<file path="config.mk">
export PLATFORM = asap7
export DESIGN_NAME = sdram_arbiter
export DESIGN_NICKNAME = d
export VERILOG_FILES = /design/src/rtl/sdram_arb_pkg.sv /design/src/rtl/sdram_arb_tagq.sv /design/src/rtl/sdram_arbiter.sv
export SDC_FILE = /design/constraint.sdc
export NUM_CORES = 1
export LEC_CHECK = 0
export BUFFER_PORTS_ARGS = -buffer_cell BUFx2_ASAP7_75t_R
export CELL_PAD_IN_SITES_DETAIL_PLACEMENT = 0
export CELL_PAD_IN_SITES_GLOBAL_PLACEMENT = 1
export CORE_MARGIN = 1.5
export CORE_UTILIZATION = 35
export CORNER = BC
export DETAILED_ROUTE_END_ITERATION = 8
export PLACE_DENSITY = 0.77
export SLEW_MARGIN = 20
export SYNTH_ARGS = -nofsm -noshare
export SYNTH_HDL_FRONTEND = slang
export SYNTH_SLANG_ARGS = --single-unit
</file>
<file path="constraint.sdc">
# times in ps, capacitances in fF
create_clock -name clk -period 218 [get_ports clk]
set_input_delay 10.9 -clock clk [delete_from_list [all_inputs] [get_ports clk]]
set_output_delay 10.9 -clock clk [all_outputs]
set_load 5 [all_outputs]
</file>
<file path="src/rtl/sdram_arb_pkg.sv">
// Shared definitions for the two-port SDRAM arbiter: port ids, address field layout, FSM states.
// Latency: n/a (declarations only).
// Backpressure: n/a.
package sdram_arb_pkg;

  // Port ids, also the value stored per command in the tag queue.
  localparam logic PORT_CAP  = 1'b0;
  localparam logic PORT_HOST = 1'b1;

  // Word address layout {row, bank, col}.
  localparam int COL_W   = 9;
  localparam int BANK_W  = 2;
  localparam int ROW_W   = 13;
  localparam int ADDR_W  = ROW_W + BANK_W + COL_W;
  localparam int DATA_W  = 16;

  // Row-affinity key is bank+row, i.e. everything above the column.
  localparam int KEY_LSB = COL_W;
  localparam int KEY_MSB = ADDR_W - 1;
  localparam int KEY_W   = ROW_W + BANK_W;

  typedef enum logic {
    ST_IDLE = 1'b0,
    ST_OWN  = 1'b1
  } arb_state_t;

  function automatic logic [KEY_W-1:0] row_key(input logic [ADDR_W-1:0] addr);
    return addr[KEY_MSB:KEY_LSB];
  endfunction

endpackage

</file>
<file path="src/rtl/sdram_arb_tagq.sv">
// In-order FIFO of 1-bit port ids for outstanding SDRAM commands.
// Latency: push visible at dout the cycle after; pop takes effect next cycle.
// Backpressure: push ignored when full, pop ignored when empty; simultaneous push+pop keeps count.
// Ports: push/din write side, pop/dout read side (dout = head), full/empty status.
module sdram_arb_tagq #(
  parameter int DEPTH = 8
) (
  input  logic clk,
  input  logic rst_n,
  input  logic push,
  input  logic din,
  input  logic pop,
  output logic dout,
  output logic full,
  output logic empty
);

  localparam int PTR_W = $clog2(DEPTH);

  logic [DEPTH-1:0] mem;
  logic [PTR_W-1:0] wr_ptr;
  logic [PTR_W-1:0] rd_ptr;
  logic [PTR_W:0]   count;
  logic             do_push;
  logic             do_pop;

  assign full    = (count == (PTR_W+1)'(DEPTH));
  assign empty   = (count == '0);
  assign do_push = push && !full;
  assign do_pop  = pop && !empty;
  assign dout    = mem[rd_ptr];

  // Pointers are exactly log2(DEPTH) bits, so increments wrap on their own.
  always_ff @(posedge clk or negedge rst_n) begin
    if (!rst_n) begin
      mem    <= '0;
      wr_ptr <= '0;
      rd_ptr <= '0;
      count  <= '0;
    end else begin
      if (do_push) begin
        mem[wr_ptr] <= din;
        wr_ptr      <= wr_ptr + 1'b1;
      end
      if (do_pop) begin
        rd_ptr <= rd_ptr + 1'b1;
      end
      count <= count + {{PTR_W{1'b0}}, do_push} - {{PTR_W{1'b0}}, do_pop};
    end
  end

endmodule

</file>
<file path="src/rtl/sdram_arbiter.sv">
// Two-port round-robin SDRAM arbiter with row-affinity burst locking and in-order response routing.
// Latency: 1 idle cycle to grant, then combinational pass-through; responses routed 1 cycle after m_bvalid.
// Backpressure: owner's aready follows m_aready, and is forced low while TAG_DEPTH commands are outstanding.
// Ports: s0_* capture requester, s1_* host requester, m_* sdram side, r_bwe/r_bdata shared response
// payload qualified by s0_bvalid/s1_bvalid, err sticky flag for a response with no outstanding command.
module sdram_arbiter
  import sdram_arb_pkg::*;
#(
  parameter int MAX_BURST = 8,
  parameter int TAG_DEPTH = 8
) (
  input  logic              clk,
  input  logic              rst_n,
  input  logic              s0_avalid,
  output logic              s0_aready,
  input  logic              s0_awe,
  input  logic [ADDR_W-1:0] s0_aaddr,
  input  logic [DATA_W-1:0] s0_adata,
  output logic              s0_bvalid,
  input  logic              s1_avalid,
  output logic              s1_aready,
  input  logic              s1_awe,
  input  logic [ADDR_W-1:0] s1_aaddr,
  input  logic [DATA_W-1:0] s1_adata,
  output logic              s1_bvalid,
  output logic              r_bwe,
  output logic [DATA_W-1:0] r_bdata,
  output logic              m_avalid,
  input  logic              m_aready,
  output logic              m_awe,
  output logic [ADDR_W-1:0] m_aaddr,
  output logic [DATA_W-1:0] m_adata,
  input  logic              m_bvalid,
  input  logic              m_bwe,
  input  logic [DATA_W-1:0] m_bdata,
  output logic              err
);

  localparam int CNT_W = $clog2(MAX_BURST + 1);

  arb_state_t        state, state_nxt;
  logic              owner, owner_nxt;
  logic              rr, rr_nxt;
  logic [CNT_W-1:0]  burst_cnt, cnt_nxt;
  logic [KEY_W-1:0]  last_row, last_nxt;

  logic              own_vld, own_we, other_vld, rr_vld;
  logic [ADDR_W-1:0] own_addr;
  logic [DATA_W-1:0] own_data;
  logic              accept;
  logic              tag_full, tag_empty, tag_head, tag_pop;

  assign own_vld   = (owner == PORT_HOST) ? s1_avalid : s0_avalid;
  assign own_we    = (owner == PORT_HOST) ? s1_awe    : s0_awe;
  assign own_addr  = (owner == PORT_HOST) ? s1_aaddr  : s0_aaddr;
  assign own_data  = (owner == PORT_HOST) ? s1_adata  : s0_adata;
  assign other_vld = (owner == PORT_HOST) ? s0_avalid : s1_avalid;
  assign rr_vld    = (rr == PORT_HOST)    ? s1_avalid : s0_avalid;

  always_ff @(posedge clk or negedge rst_n) begin
    if (!rst_n) begin
      state     <= ST_IDLE;
      owner     <= PORT_CAP;
      rr        <= PORT_CAP;
      burst_cnt <= '0;
      last_row  <= '0;
    end else begin
      state     <= state_nxt;
      owner     <= owner_nxt;
      rr        <= rr_nxt;
      burst_cnt <= cnt_nxt;
      last_row  <= last_nxt;
    end
  end

  always_comb begin
    state_nxt = state;
    owner_nxt = owner;
    rr_nxt    = rr;
    cnt_nxt   = burst_cnt;
    last_nxt  = last_row;
    m_avalid  = 1'b0;
    m_awe     = 1'b0;
    m_aaddr   = '0;
    m_adata   = '0;
    s0_aready = 1'b0;
    s1_aready = 1'b0;
    accept    = 1'b0;
    case (state)
      ST_IDLE: begin
        if ((s0_avalid || s1_avalid) && !tag_full) begin
          state_nxt = ST_OWN;
          owner_nxt = rr_vld ? rr : ~rr;
          cnt_nxt   = '0;
        end
      end
      ST_OWN: begin
        m_avalid  = own_vld && !tag_full;
        m_awe     = own_we;
        m_aaddr   = own_addr;
        m_adata   = own_data;
        s0_aready = (owner == PORT_CAP)  && m_aready && !tag_full;
        s1_aready = (owner == PORT_HOST) && m_aready && !tag_full;
        accept    = own_vld && m_aready && !tag_full;
        if (accept) begin
          cnt_nxt  = burst_cnt + 1'b1;
          last_nxt = row_key(own_addr);
        end
        // Give up the bus when the owner goes quiet, its burst quota is spent, or it is
        // stalled on a row change while the other port could use the bus instead.
        if (!own_vld
            || (accept && burst_cnt == CNT_W'(MAX_BURST - 1))
            || (other_vld && row_key(own_addr) != last_row && !accept)) begin
          state_nxt = ST_IDLE;
          rr_nxt    = ~owner;
        end
      end
      default: state_nxt = ST_IDLE;
    endcase
  end

  sdram_arb_tagq #(.DEPTH(TAG_DEPTH)) u_tagq (
    .clk   (clk),
    .rst_n (rst_n),
    .push  (accept),
    .din   (owner),
    .pop   (tag_pop),
    .dout  (tag_head),
    .full  (tag_full),
    .empty (tag_empty)
  );

  assign tag_pop = m_bvalid && !tag_empty;

  // Responses come back in acceptance order, so the queue head names the issuing port.
  always_ff @(posedge clk or negedge rst_n) begin
    if (!rst_n) begin
      s0_bvalid <= 1'b0;
      s1_bvalid <= 1'b0;
      r_bwe     <= 1'b0;
      r_bdata   <= '0;
      err       <= 1'b0;
    end else begin
      s0_bvalid <= tag_pop && (tag_head == PORT_CAP);
      s1_bvalid <= tag_pop && (tag_head == PORT_HOST);
      if (tag_pop) begin
        r_bwe   <= m_bwe;
        r_bdata <= m_bdata;
      end
      if (m_bvalid && tag_empty) begin
        err <= 1'b1;
      end
    end
  end

endmodule

</file>
* After elaboration in Yosys (flattened, before gate mapping)
Cells that the tools add are included.
** Word-level totals
- Register bits after elaboration :: 60
- Input port bits :: 105
- Output and inout port bits :: 64
- Logic and storage cells :: 86
** Cells by class
- Add/subtract/negate cells :: 5
- $lt $le $gt $ge :: 3
- Equality and inequality tests :: 5
- Muxes and demuxes :: 25
- Bitwise gates (word level) :: 4
- Reductions and logical operators :: 30
** Operator list (number)
- $mux 24 :: 2
- $mux 16 :: 2
- $logic_and 1x1->1 :: 18
- $ne 15x15->1 :: 1
- $mux 1 :: 14
- $bwmux 8 :: 1
- $lt 3x4->1 const B :: 2
- $mux 4 :: 2
- $pmux 4 s2 :: 1
- $reduce_and 2->1 :: 4
- $add 3x1->3 const B :: 2
- $add 4x1->4 :: 1
- $add 4x1->4 const B :: 1
- $eq 4x3->1 const B :: 1
- $eq 4x4->1 const B :: 1
- $logic_not 1->1 :: 4
- $logic_not 4->1 :: 1
- $not 1->1 :: 4
- $sub 4x1->4 :: 1
- $bmux 1 s3 :: 1
- $demux 1 s3 :: 1
- $ge 3x1->1 const B :: 1
- $logic_or 1x1->1 :: 3
- $ne 2x1->1 const B :: 1
- other kinds (2) :: 2

* Depth between registers and ports, before layout
Gate-level depths: netlist of the first run.
- Depth after elaboration :: 8
- Mapped depth :: 9
- Gate-level depth less buffers :: 8

* Hierarchy
A second synthesis of the first run with hierarchy kept.
** Unflattened totals
- Cells, all modules :: 468
- Area total of the unflattened synthesis :: 60.172 sq um
** Modules (own cells, without submodules)
- sdram_arbiter :: instances 1, cells an instance 349, area each 43.448 sq um, seq. area each 15.921 sq um
- sdram_arb_tagq :: instances 1, cells an instance 119, area each 16.723 sq um, seq. area each 6.823 sq um

* Worst setup path after synthesis of the first run
Ideal clock, no wire load.
- Kind :: flip-flop to flip-flop
- Start point :: register owner
- End point :: register u_tagq.count[2]
- Setup time :: 14.7 ps
- Data arrival time :: 229.7 ps
- Data required time :: 203.3 ps
- Slack :: -26.4 ps
- Stages on the path, launching flop included :: 10
- Path buffers :: 2
- Period minus slack after synthesis :: 244.4 ps
- Cell sequence :: DFFASRHQNx1 -> INVx2 -> BUFx3 -> AO21x1 -> NAND2x2 -> BUFx3 -> AO21x1 -> FAx1 -> XNOR2x2 -> XNOR2x2
** Between the ends
- Cells in the longest elaborated chain, start to end :: 7
** RTL lines
- from (decl) :: RTL line sdram_arbiter.sv:42 : logic owner, owner_nxt;
- from (signal assigned) :: RTL line sdram_arbiter.sv:69 : owner <= owner_nxt;
- $mux 1 :: RTL line sdram_arbiter.sv:53 : assign own_vld = (owner == PORT_HOST) ? s1_avalid : s0_avalid;
- $logic_and 1x1->1 (2 in a row) :: RTL line sdram_arbiter.sv:104 : accept = own_vld && m_aready && !tag_full;
- $mux 1 :: RTL line sdram_arbiter.sv:89 : case (state)
- $logic_and 1x1->1 :: RTL line sdram_arb_tagq.sv:29 : assign do_push = push && !full;
- $add 4x1->4 :: RTL line sdram_arb_tagq.sv:48 : count <= count + {{PTR_W{1'b0}}, do_push} - {{PTR_W{1'b0}}, do_pop};
- $sub 4x1->4 :: RTL line sdram_arb_tagq.sv:48
- to (signal assigned) :: RTL line sdram_arb_tagq.sv:48
- to (decl) :: RTL line sdram_arb_tagq.sv:23 : logic [PTR_W:0] count;
Every way passes these cells.
A chain may end at the register's enable or synchronous reset.

* Worst setup path in the final report of the first run
- Start point :: register owner
- End point :: register state
** Between the ends
- Cells in the longest elaborated chain, start to end :: 8
- Elaborated cells between the ends (all ways) :: 15
- Those cells by class :: eq/ne: 1; mux: 5; reduce/logical: 9
** RTL lines
- parallel branches: the longest is 5 deep, another holds $mux 24
- $logic_or 1x1->1 (*) :: RTL line sdram_arbiter.sv:113 : || (other_vld && row_key(own_addr) != last_row && !accept)) begin
- $mux 1 (*) :: RTL line sdram_arbiter.sv:111 : if (!own_vld
- $pmux 1 s2 (*) :: RTL line sdram_arbiter.sv:89
- net state_nxt :: RTL line sdram_arbiter.sv:41 : arb_state_t state, state_nxt;
- to (signal assigned) :: RTL line sdram_arbiter.sv:68 : state <= state_nxt;
- to (decl) :: RTL line sdram_arbiter.sv:41
Mark *: on every way through the listed nets, which the timed path passes.

==> run metrics, run 1 <==
failing checks=negative setup slack; share of cells above drive strength 1=57.9%; Diodes inserted=0; Syn-to-layout area delta=46.7%; r2r endpoint=state; Placement Rows=47; CTS H-tree depth=3; Min Clock Period, post-route=roughly 230 ps; Die Width=between 15 and 20 um; count of input and output buffers=168; DRC errors left=0; gpl congestion=0.554; fill cell count=between 800 and 900; fin crit share=106%; area of the multi-input gates=31.7 um2; Final setup viols=12; Power, Total=between 0.003 and 0.004 W; Initial Utilization=35.6%; clk_skew=between 2 and 3 ps; largest net degree at the start of global routing=34; worst hold path class=in -> reg; clock latency on the worst-skew pair=approximately 46 ps; clk slew on worst S/H paths=16 ps; R2R Setup Slk=-12 ps; via count=between 5000 and 6000; Synth Warn #=1; number of global-route vias before repair=4917; core area=roughly 160 um2; Seq/Total Area, Yosys=between 30% and 40%; Ports=approximately 170; clock buffers created by TritonCTS=9; Final Max Tran Viols=0; synthesized area=about 58 um2; outcome=finished with violations; end point of the critical path=state; CTS tree=done; Critical Path Fanout Max=7; ys async rst share=100%; vias per cell=5.86; Crit Path Category=reg -> reg; Total GRT Usage=under 10%; Worst Path Required=252 ps; top cells by area, synth=DFFASRHQNx1 (39%), AND2x2 (14%), AO21x1 (7.2%); Synth Flop Type=DFFASRHQNx1; Antenna Nets Post-Route=0; clk root buf=BUFx4; max-cap viol count=0; Register Area=roughly 23 um2; power density over cell area=40300 mW/mm2; Max Clk Rate=approximately 4300 MHz; Post-synth top cells=AND2x2 (94), DFFASRHQNx1 (60), AO21x1 (48), INVx1 (43), NAND2x1 (30); top-count cell post-synth=AND2x2; Fin Setup TNS=-73.5 ps; layout net count=864; Lkg Pwr=50.2 nW; Synth Register Bits=60; die height=between 15 and 20 um; wire length per cell=roughly 1.7 um; total grt overflow=0; Synth cell types=33; setup ws final=-12.2 ps; synthesized instance count=448; RSZ-0062 raised after global routing=true; r2r worst-path depth=9; first-pass GRT wire length=around 2.4 mm; Worst Setup SP=owner; post-DP HPWL=about 1.2 mm; largest buffer count on any clock path=2; dominant cell type by area after synthesis=DFFASRHQNx1; Slew headroom=approximately 66%; final wirelength=between 1 and 1.5 mm; Setup crit start kind=flop; actual slew at the worst max-slew pin=~110 ps; Critical Path Sink Type=flop; First-pass DRT Iterations=2; DIE AREA=roughly 250 um2; CTS Sinks=60; RR Startpoint=owner; Peak VDD IR=around 0.007 V; Worst Path Arrival=around 260 ps; Avg Cell Area, Syn=around 0.13 um2; DRT iter0 DRCs=86; area fraction of the dominant cell type after synthesis=between 30% and 40%; Final Hold Violating Endpoints=0
==> worst max-delay path: stages, from the launching register on <==
cell	delay [ps]
DFFASRHQNx1	47
BUFx3	21
BUFx6f	16
AND2x2	16
AO21x2	21
XOR2x1	9
AND4x1	22
AND4x1	29
OA21x2	19
AO21x2	14
==> stage by stage <==
stage | worst slack, ps | util, % | cells | hold WS, ps | cell area [um2]
floorplan | -17.0 | - | 507 | -6.00 | 60.8
global placement | -9.06 | 47.0 | 775 | 28.0 | 76.7
finish | -12.2 | 52.3 | 857 | 7.88 | 85.2
global route | -17.1 | 52.3 | 857 | 5.18 | 85.2
CTS | -13.0 | 51.3 | 849 | 6.19 | 83.7
detailed placement | -13.1 | 47.0 | 775 | 27.9 | 76.7
==> power by group <==
part | internal [W] | switching [W] | total (W)
Sequential | 0.000656 | 0.000146 | 0.000802
Combinational | 0.00122 | 0.00108 | 0.00231
Clock | 0.000168 | 0.000155 | 0.000324
Total | 0.00205 | 0.00139 | 0.00343
==> per-layer routing <==
metal / track usage [%] / wire (um)
M5: 3.48 / 96
M6: 0 / 0
M2: 14.8 / 555
M3: 13.5 / 670
M7: 0 / 0
M4: 3.82 / 175
==> final cells by class <==
cell class | count | share of cell area [%]
repair buffers | 266 | 25.5
multi-input cells | 317 | 37.2
clock inverters | 3 | 0.274
inverters | 44 | 2.29
well taps | 94 | 3.22
tie cells | 60 | 3.08
flip-flops and latches | 60 | 26.7
clock buffers | 13 | 1.73
==> cell families after synthesis <==
family,count (synthesis),synth area share [%]
AO/OA/AOI/OAI,107,18.1
adder cells (fa/ha/maj),1,0.351
flip-flops,60,39.1
buffers and inverters,70,6.95
XOR/XNOR,22,6.42
AND/OR/NAND/NOR,187,28.9
other,1,0.0753
==> placed cells by master (no fill, tap or decap), drive strengths merged, types with 12 or more instances in the layout <==
cell,n
BUF,279
AND2,94
AO21,64
DFFASRHQN,60
TIEHI,60
INV,47
NAND2,31
OA21,27
AND3,26
XOR2,15
OR3,12
==> how the worst min path moves through the flow <==
stage                      start             to  slack (ps)  depth (start not counted)
finish              s0_aaddr[23]   last_row[14]           8                          4
global route        s0_aaddr[12]    last_row[3]           5                          4
CTS                 s0_aaddr[23]   last_row[14]           6                          4
detailed placement         rst_n  u_tagq.mem[3]          28                          1
global placement           rst_n  u_tagq.mem[3]          28                          1
floorplan                  rst_n   burst_cnt[0]          -6                          0
==> state kept, by name, summed over array words and instances (netlist names) <==
name           flops
s0_bvalid          1
err                1
owner              1
s1_bvalid          1
u_tagq.wr_ptr      3
r_bdata           16
state              1
burst_cnt          4
r_bwe              1
last_row          15
u_tagq.mem         8
u_tagq.rd_ptr      3
u_tagq.count       4
rr                 1
==> repair_timing <==
item | in CTS | in global routing
cloned | 2 | 1
hold endpoints to repair | 55 | 0
gates resized for setup | 32 | 35
endpoints found under the setup margin | 41 | 48
setup buffers | 4 | 7
pin swaps | 8 | 6
hold buffers | 52 | 0
Note: power is estimated with default switching activity, not from simulation.
==> inputs of run 2 (changes only) <==
CAP_MARGIN = 20   (was not set)
clock period = 190 ps   (was 218 ps; I/O delays follow)
==> run metrics, run 2 (same netlist as run 1, synthesis figures left out) <==
outcome=finished with violations (unchanged); failing checks=negative setup slack (unchanged); clk slew on worst S/H paths=16 ps (about the same); core area=163 um2 (unchanged); Crit Path Category=reg -> reg (unchanged); setup ws final=-35.0 ps (was -12.2 ps); Peak VDD IR=0.00897 V (was 0.00700 V); CTS tree=done (unchanged); R2R Setup Slk=-35 ps (was -12 ps); Critical Path Fanout Max=6 (was 7); Placement Rows=47 (unchanged); layout net count=888 (was 864); total grt overflow=0 (unchanged); count of input and output buffers=168 (unchanged); clk_skew=2.79 ps (was 2.96 ps); most used cell, CP=AO21x2; Worst Path Arrival=259 ps (was 265 ps); DRC errors left=0 (unchanged); Register Area=22.7 um2 (unchanged); fill cell count=829 (was 871); DRT iter0 DRCs=63 (was 86); Max Clk Rate=4440 MHz (was 4340 MHz); Min Clock Period, post-route=225 ps (was 230 ps); Antenna Nets Post-Route=0 (unchanged); actual slew at the worst max-slew pin=90.4 ps (was 107 ps); final wirelength=1.60 mm (was 1.50 mm); worst hold path class=in -> reg (unchanged); pre-CTS WS=-40.3 ps (was -13.1 ps); max-cap viol count=0 (unchanged); post-DP HPWL=1.18 mm (was 1.16 mm); fin cells=880 (was 857); DIE AREA=252 um2 (unchanged); First-pass DRT Iterations=3 (was 2); biggest registers after layout=r_bdata x16, last_row x15, u_tagq.mem x8 (unchanged); Slew headroom=71.7% (was 66.5%); Slowest cell on crit path=DFFASRHQNx1 (unchanged); share of cells above drive strength 1=59.9% (was 57.9%); power density over cell area=47700 mW/mm2 (was 40300 mW/mm2); area of the multi-input gates=34.2 um2 (was 31.7 um2); die height=15.9 um (unchanged); wire length per cell=1.82 um (was 1.75 um); largest buffer count on any clock path=2 (unchanged); Final setup viols=76 (was 12); Diodes inserted=0 (unchanged); Final Hold Violating Endpoints=0 (unchanged); Placed Cells incl. Taps=783 (was 775); Worst Path Required=224 ps (was 252 ps); gpl congestion=0.574 (was 0.554); Top reg by flops=r_bdata (unchanged); Ports=169 (unchanged); Initial Utilization=35.6% (unchanged); first-pass GRT wire length=2.44 mm (was 2.36 mm); largest net degree at the start of global routing=61 (was 34); max incr delay on CP=46 ps (was 47 ps); clk root buf=BUFx4 (unchanged); Lkg Pwr=61.3 nW (was 50.2 nW); Syn-to-layout area delta=60.5% (was 46.7%); CTS Sinks=60 (unchanged); most common cell after layout, fill and taps aside=BUFx2 (unchanged); Die Width=15.9 um (unchanged); Final Max Tran Viols=0 (unchanged); max reg flops=16 (unchanged); vias per cell=5.87 (was 5.86); Critical Path Sink Type=flop (unchanged); RSZ-0062 raised after global routing=true (unchanged); via count=5169 (was 5023); clock buffers created by TritonCTS=9 (unchanged); most frequent cells in the layout=BUFx2 (172), DFFASRHQNx1 (60), TIEHIx1 (60) (was BUFx2 (196), AND2x2 (89), DFFASRHQNx1 (60), TIEHIx1 (60), BUFx3 (51)); number of global-route vias before repair=4978 (was 4917); CTS H-tree depth=3 (unchanged); cells along the critical path=BUFx6f, BUFx3, AND2x2, AO21x2, XOR2x1, AND4x1, AND4x2, OA21x2, AO21x2 (was BUFx3, BUFx6f, AND2x2, AO21x2, XOR2x1, AND4x1, AND4x1, OA21x2, AO21x2); Total GRT Usage=7.55% (was 7.21%); clock latency on the worst-skew pair=46 ps (about the same); fin crit share=118% (was 106%); Setup crit start kind=flop (unchanged)
-- run 2: metal layers --
metal  part of all wire (%)  global-route usage [%]  wire (um)
M2                       36                    15.4        577
M3                       44                    13.6        709
M4                       16                    5.79        260
M5                      3.6                    2.63         57
M6                        0                       0          0
M7                        0                       0          0
-- run 2: layout make-up --
type	count	share of cell area, %
Clock buffer	13	1.92
Multi-Input combinational cell	317	36.7
Clock inverter	2	0.172
Sequential cell	60	24.4
Timing Repair Buffer	290	29.0
Tie cell	60	2.81
Inverter	44	2.13
Tap cell	94	2.94
-- run 2: stage by stage --
stage	area, um2	total power, W	utilization (%)	hold WS [ps]	TNS [ps]
6_report	93.3	0.00445	57.2	5.72	-1549
5_1_grt	93.3	0.00459	57.2	4.23	-1973
4_1_cts	88.6	0.00420	54.3	1.07	-1609
3_5_place_dp	77.5	0.00337	47.5	27.5	-381
3_3_place_gp	77.5	0.00335	47.5	27.4	-359
2_1_floorplan	60.8	0.00284	-	-7.40	-219
-- run 2: final timing paths --
| path | startpoint | endpoint | cells past startpoint |
|---|---|---|---|
| max | owner | state | 9 |
| min | s0_aaddr[15] | last_row[6] | 4 |
| max reg2reg | owner | state | 9 |
| min reg2reg | err | err | 1 |
| max in group asynchronous | rst_n | u_tagq.mem[6] | 5 |
| min in group asynchronous | rst_n | r_bdata[11] | 5 |
-- run 2: timing repair --
item	CTS	global route
hold endpoints to repair	85	4
setup buffers	15	13
pin swaps	15	40
hold buffers	47	1
gates resized for setup	138	68
cloned	3	6
endpoints found under the setup margin	77	81
-- run 2: worst max-delay path, delay by kind of cell, from the launching register on --
kind	cells	cell delay, ps
AND/OR/NAND/NOR	3	68
flip-flops	1	46
buffers and inverters	2	35
AO/OA/AOI/OAI	3	53
XOR/XNOR	1	10
-- run 2: power by group --
group          switching [W]  internal [W]
sequential          0.000172      0.000753
combinational        0.00137       0.00173
clock               0.000178      0.000248
==> inputs of run 3 (changes only) <==
CORE_UTILIZATION = 40   (was 35)
HOLD_SLACK_MARGIN = 12.0   (was not set)
PLACE_DENSITY = 0.83   (was 0.77)
clock period = 270 ps   (was 190 ps; I/O delays follow)
==> run metrics, run 3 (same netlist as run 1, synthesis figures left out) <==
outcome=complete, no violations (was finished with violations); Placement Rows=44 (was 47); DRC errors left=0 (unchanged); grt M3 use=14.5% (was 13.6%); Peak VDD IR=0.00513 V (was 0.00897 V); Critical Path Fanout Max=48 (was 6); worst hold path class=in -> async (was in -> reg); Lkg Pwr=47.0 nW (was 61.3 nW); count of input and output buffers=168 (unchanged); clock latency on the worst-skew pair=46 ps (about the same); gpl congestion=0.541 (was 0.574); M4 routed WL=150 um (was 260 um); max reg flops=16 (unchanged); share of cells above drive strength 1=57.3% (was 59.9%); Antenna Nets Post-Route=0 (unchanged); cells along the critical path=BUFx6f, AND2x2, AO21x1, XOR2x2, AND4x1, AND4x1, OA21x2, AO21x2 (was BUFx6f, BUFx3, AND2x2, AO21x2, XOR2x1, AND4x1, AND4x2, OA21x2, AO21x2); RSZ-0062 raised after global routing=false (was true); Diodes inserted=0 (unchanged); postcts setup bufs=0 (was 15); Slowest cell on crit path=DFFASRHQNx1 (unchanged); GR Util M4=4.09% (was 5.79%); final wirelength=1.41 mm (was 1.60 mm); largest net degree at the start of global routing=61 (unchanged); core area=142 um2 (was 163 um2); Initial Utilization=40.8% (was 35.6%); first-pass GRT wire length=2.29 mm (was 2.44 mm); most frequent cells in the layout=BUFx2 (260), AND2x2 (94), DFFASRHQNx1 (60), TIEHIx1 (60), AO21x1 (48) (was BUFx2 (172), DFFASRHQNx1 (60), TIEHIx1 (60)); most used cell, CP=AND4x1 (was AO21x2); Crit Path Category=reg -> reg (unchanged); power density over cell area=31400 mW/mm2 (was 47700 mW/mm2); fin crit share=94.2% (was 118%); critical path's top delay family=simple AND/OR/NAND/NOR gates (unchanged); Final setup viols=0 (was 76); number of global-route vias before repair=5029 (was 4978); DRT M2 WL=480 um (was 577 um); wire length per cell=1.65 um (was 1.82 um); Min Clock Period, post-route=254 ps (was 225 ps); Syn-to-layout area delta=42.7% (was 60.5%); vias per cell=5.86 (was 5.87); total grt overflow=0 (unchanged); CTS Sinks=60 (unchanged); M2 usage=14.5% (was 15.4%); Ports=169 (unchanged); WP depth=8 (was 9); post-DP HPWL=1.07 mm (was 1.18 mm); most common cell after layout, fill and taps aside=BUFx2 (unchanged); Fin Setup TNS=0 ps (was -1549 ps); actual slew at the worst max-slew pin=210 ps (was 90.4 ps); Die Width=15.1 um (was 15.9 um); Final Max Tran Viols=0 (unchanged); largest buffer count on any clock path=2 (unchanged); r2r endpoint=state (unchanged); biggest registers after layout=r_bdata x16, last_row x15, u_tagq.mem x8 (unchanged); Top reg by flops=r_bdata (unchanged); Max Clk Rate=3930 MHz (was 4440 MHz); Critical Path Sink Type=flop (unchanged); via count=5002 (was 5169); CTS tree=done (unchanged); Slew headroom=34.2% (was 71.7%); Total GRT Usage=7.59% (was 7.55%); max incr delay on CP=49 ps (was 46 ps); R2R Setup Slk=16 ps (was -35 ps); Buf/Inv on CP=1 (was 2); busiest layer in global routing=M3 (was M2); CTS H-tree depth=3 (unchanged); Final Util=58.2% (was 57.2%); clock buffers created by TritonCTS=9 (unchanged); clk_skew=3.01 ps (was 2.79 ps); r2r worst-path depth=8 (was 9); Worst Path Arrival=287 ps (was 259 ps); Setup crit start kind=flop (unchanged); die height=15.1 um (was 15.9 um); DIE AREA=227 um2 (was 252 um2); DRT iter0 DRCs=57 (was 63); layout net count=867 (was 888); clk slew on worst S/H paths=16 ps (about the same); clk root buf=BUFx4 (unchanged); Worst Path Required=302 ps (was 224 ps); RR Startpoint=owner (unchanged); Final Hold Violating Endpoints=0 (unchanged); max-cap viol count=0 (unchanged); fill cell count=796 (was 829); DR WL M3=654 um (was 709 um); First-pass DRT Iterations=4 (was 3)
run 3: cell types whose count changed in the layout (fill, tap and decap cells not counted), sizes merged:
| cell | delta |
|---|---|
| INV | +1 |
| BUF | -21 |
run 3: worst reg2reg max path: stages (launching register included):
cell         delay, ps
DFFASRHQNx1         49
BUFx6f              27
AND2x2              35
AO21x1              21
XOR2x2              26
AND4x1              22
AND4x1              28
OA21x2              18
AO21x2              14
run 3: per-layer routing:
layer | share of wire (%) | vias to the layer above
M7 | 0 | -
M2 | 34 | 2606
M4 | 11 | 108
M6 | 0 | 0
M1 | - | 1998
M5 | 8.8 | 0
M3 | 46 | 290
run 3: final cells by class:
class / instances / area, um2 / share of cell area, %
multi-input cells: 317 / 31.3 / 37.7
flip-flops and latches: 60 / 22.7 / 27.4
repair buffers: 269 / 19.9 / 24.0
tie cells: 60 / 2.62 / 3.17
well taps: 88 / 2.57 / 3.10
inverters: 44 / 1.94 / 2.34
clock buffers: 13 / 1.62 / 1.95
clock inverters: 3 / 0.219 / 0.264
run 3: worst max path at each step:
stage | startpoint | to | slack [ps]
6_report | owner | state | 16
2_1_floorplan | owner | u_tagq.count[2] | 26
3_5_place_dp | owner | state | 23
4_1_cts | owner | state | 20
5_1_grt | owner | state | 10
3_3_place_gp | owner | state | 29
run 3: where the power goes:
group / internal (W) / leakage, nW / total, W / switching (W)
combinational: 0.000844 / 38.4 / 0.00166 / 0.000814
sequential: 0.000531 / 7.09 / 0.000667 / 0.000137
clock: 0.000151 / 1.44 / 0.000275 / 0.000124
total: 0.00152 / 47.0 / 0.00260 / 0.00108
run 3: stage by stage:
step | hold slack [ps] | worst slack (ps) | area (um2) | power [W] | instances
finish | 11.5 | 15.7 | 82.9 | 0.00260 | 854
global route | 12.1 | 10.0 | 82.9 | 0.00270 | 854
global placement | 35.0 | 29.5 | 74.4 | 0.00225 | 746
floorplan | -3.40 | 25.6 | 60.7 | 0.00199 | 507
detailed placement | 35.2 | 23.0 | 74.4 | 0.00226 | 746
CTS | 12.6 | 20.3 | 82.9 | 0.00261 | 854
run 3: repair_timing:
item                      CTS  global route
hold buffers               92             0
hold endpoints to repair   45             0
resized for setup           0             0
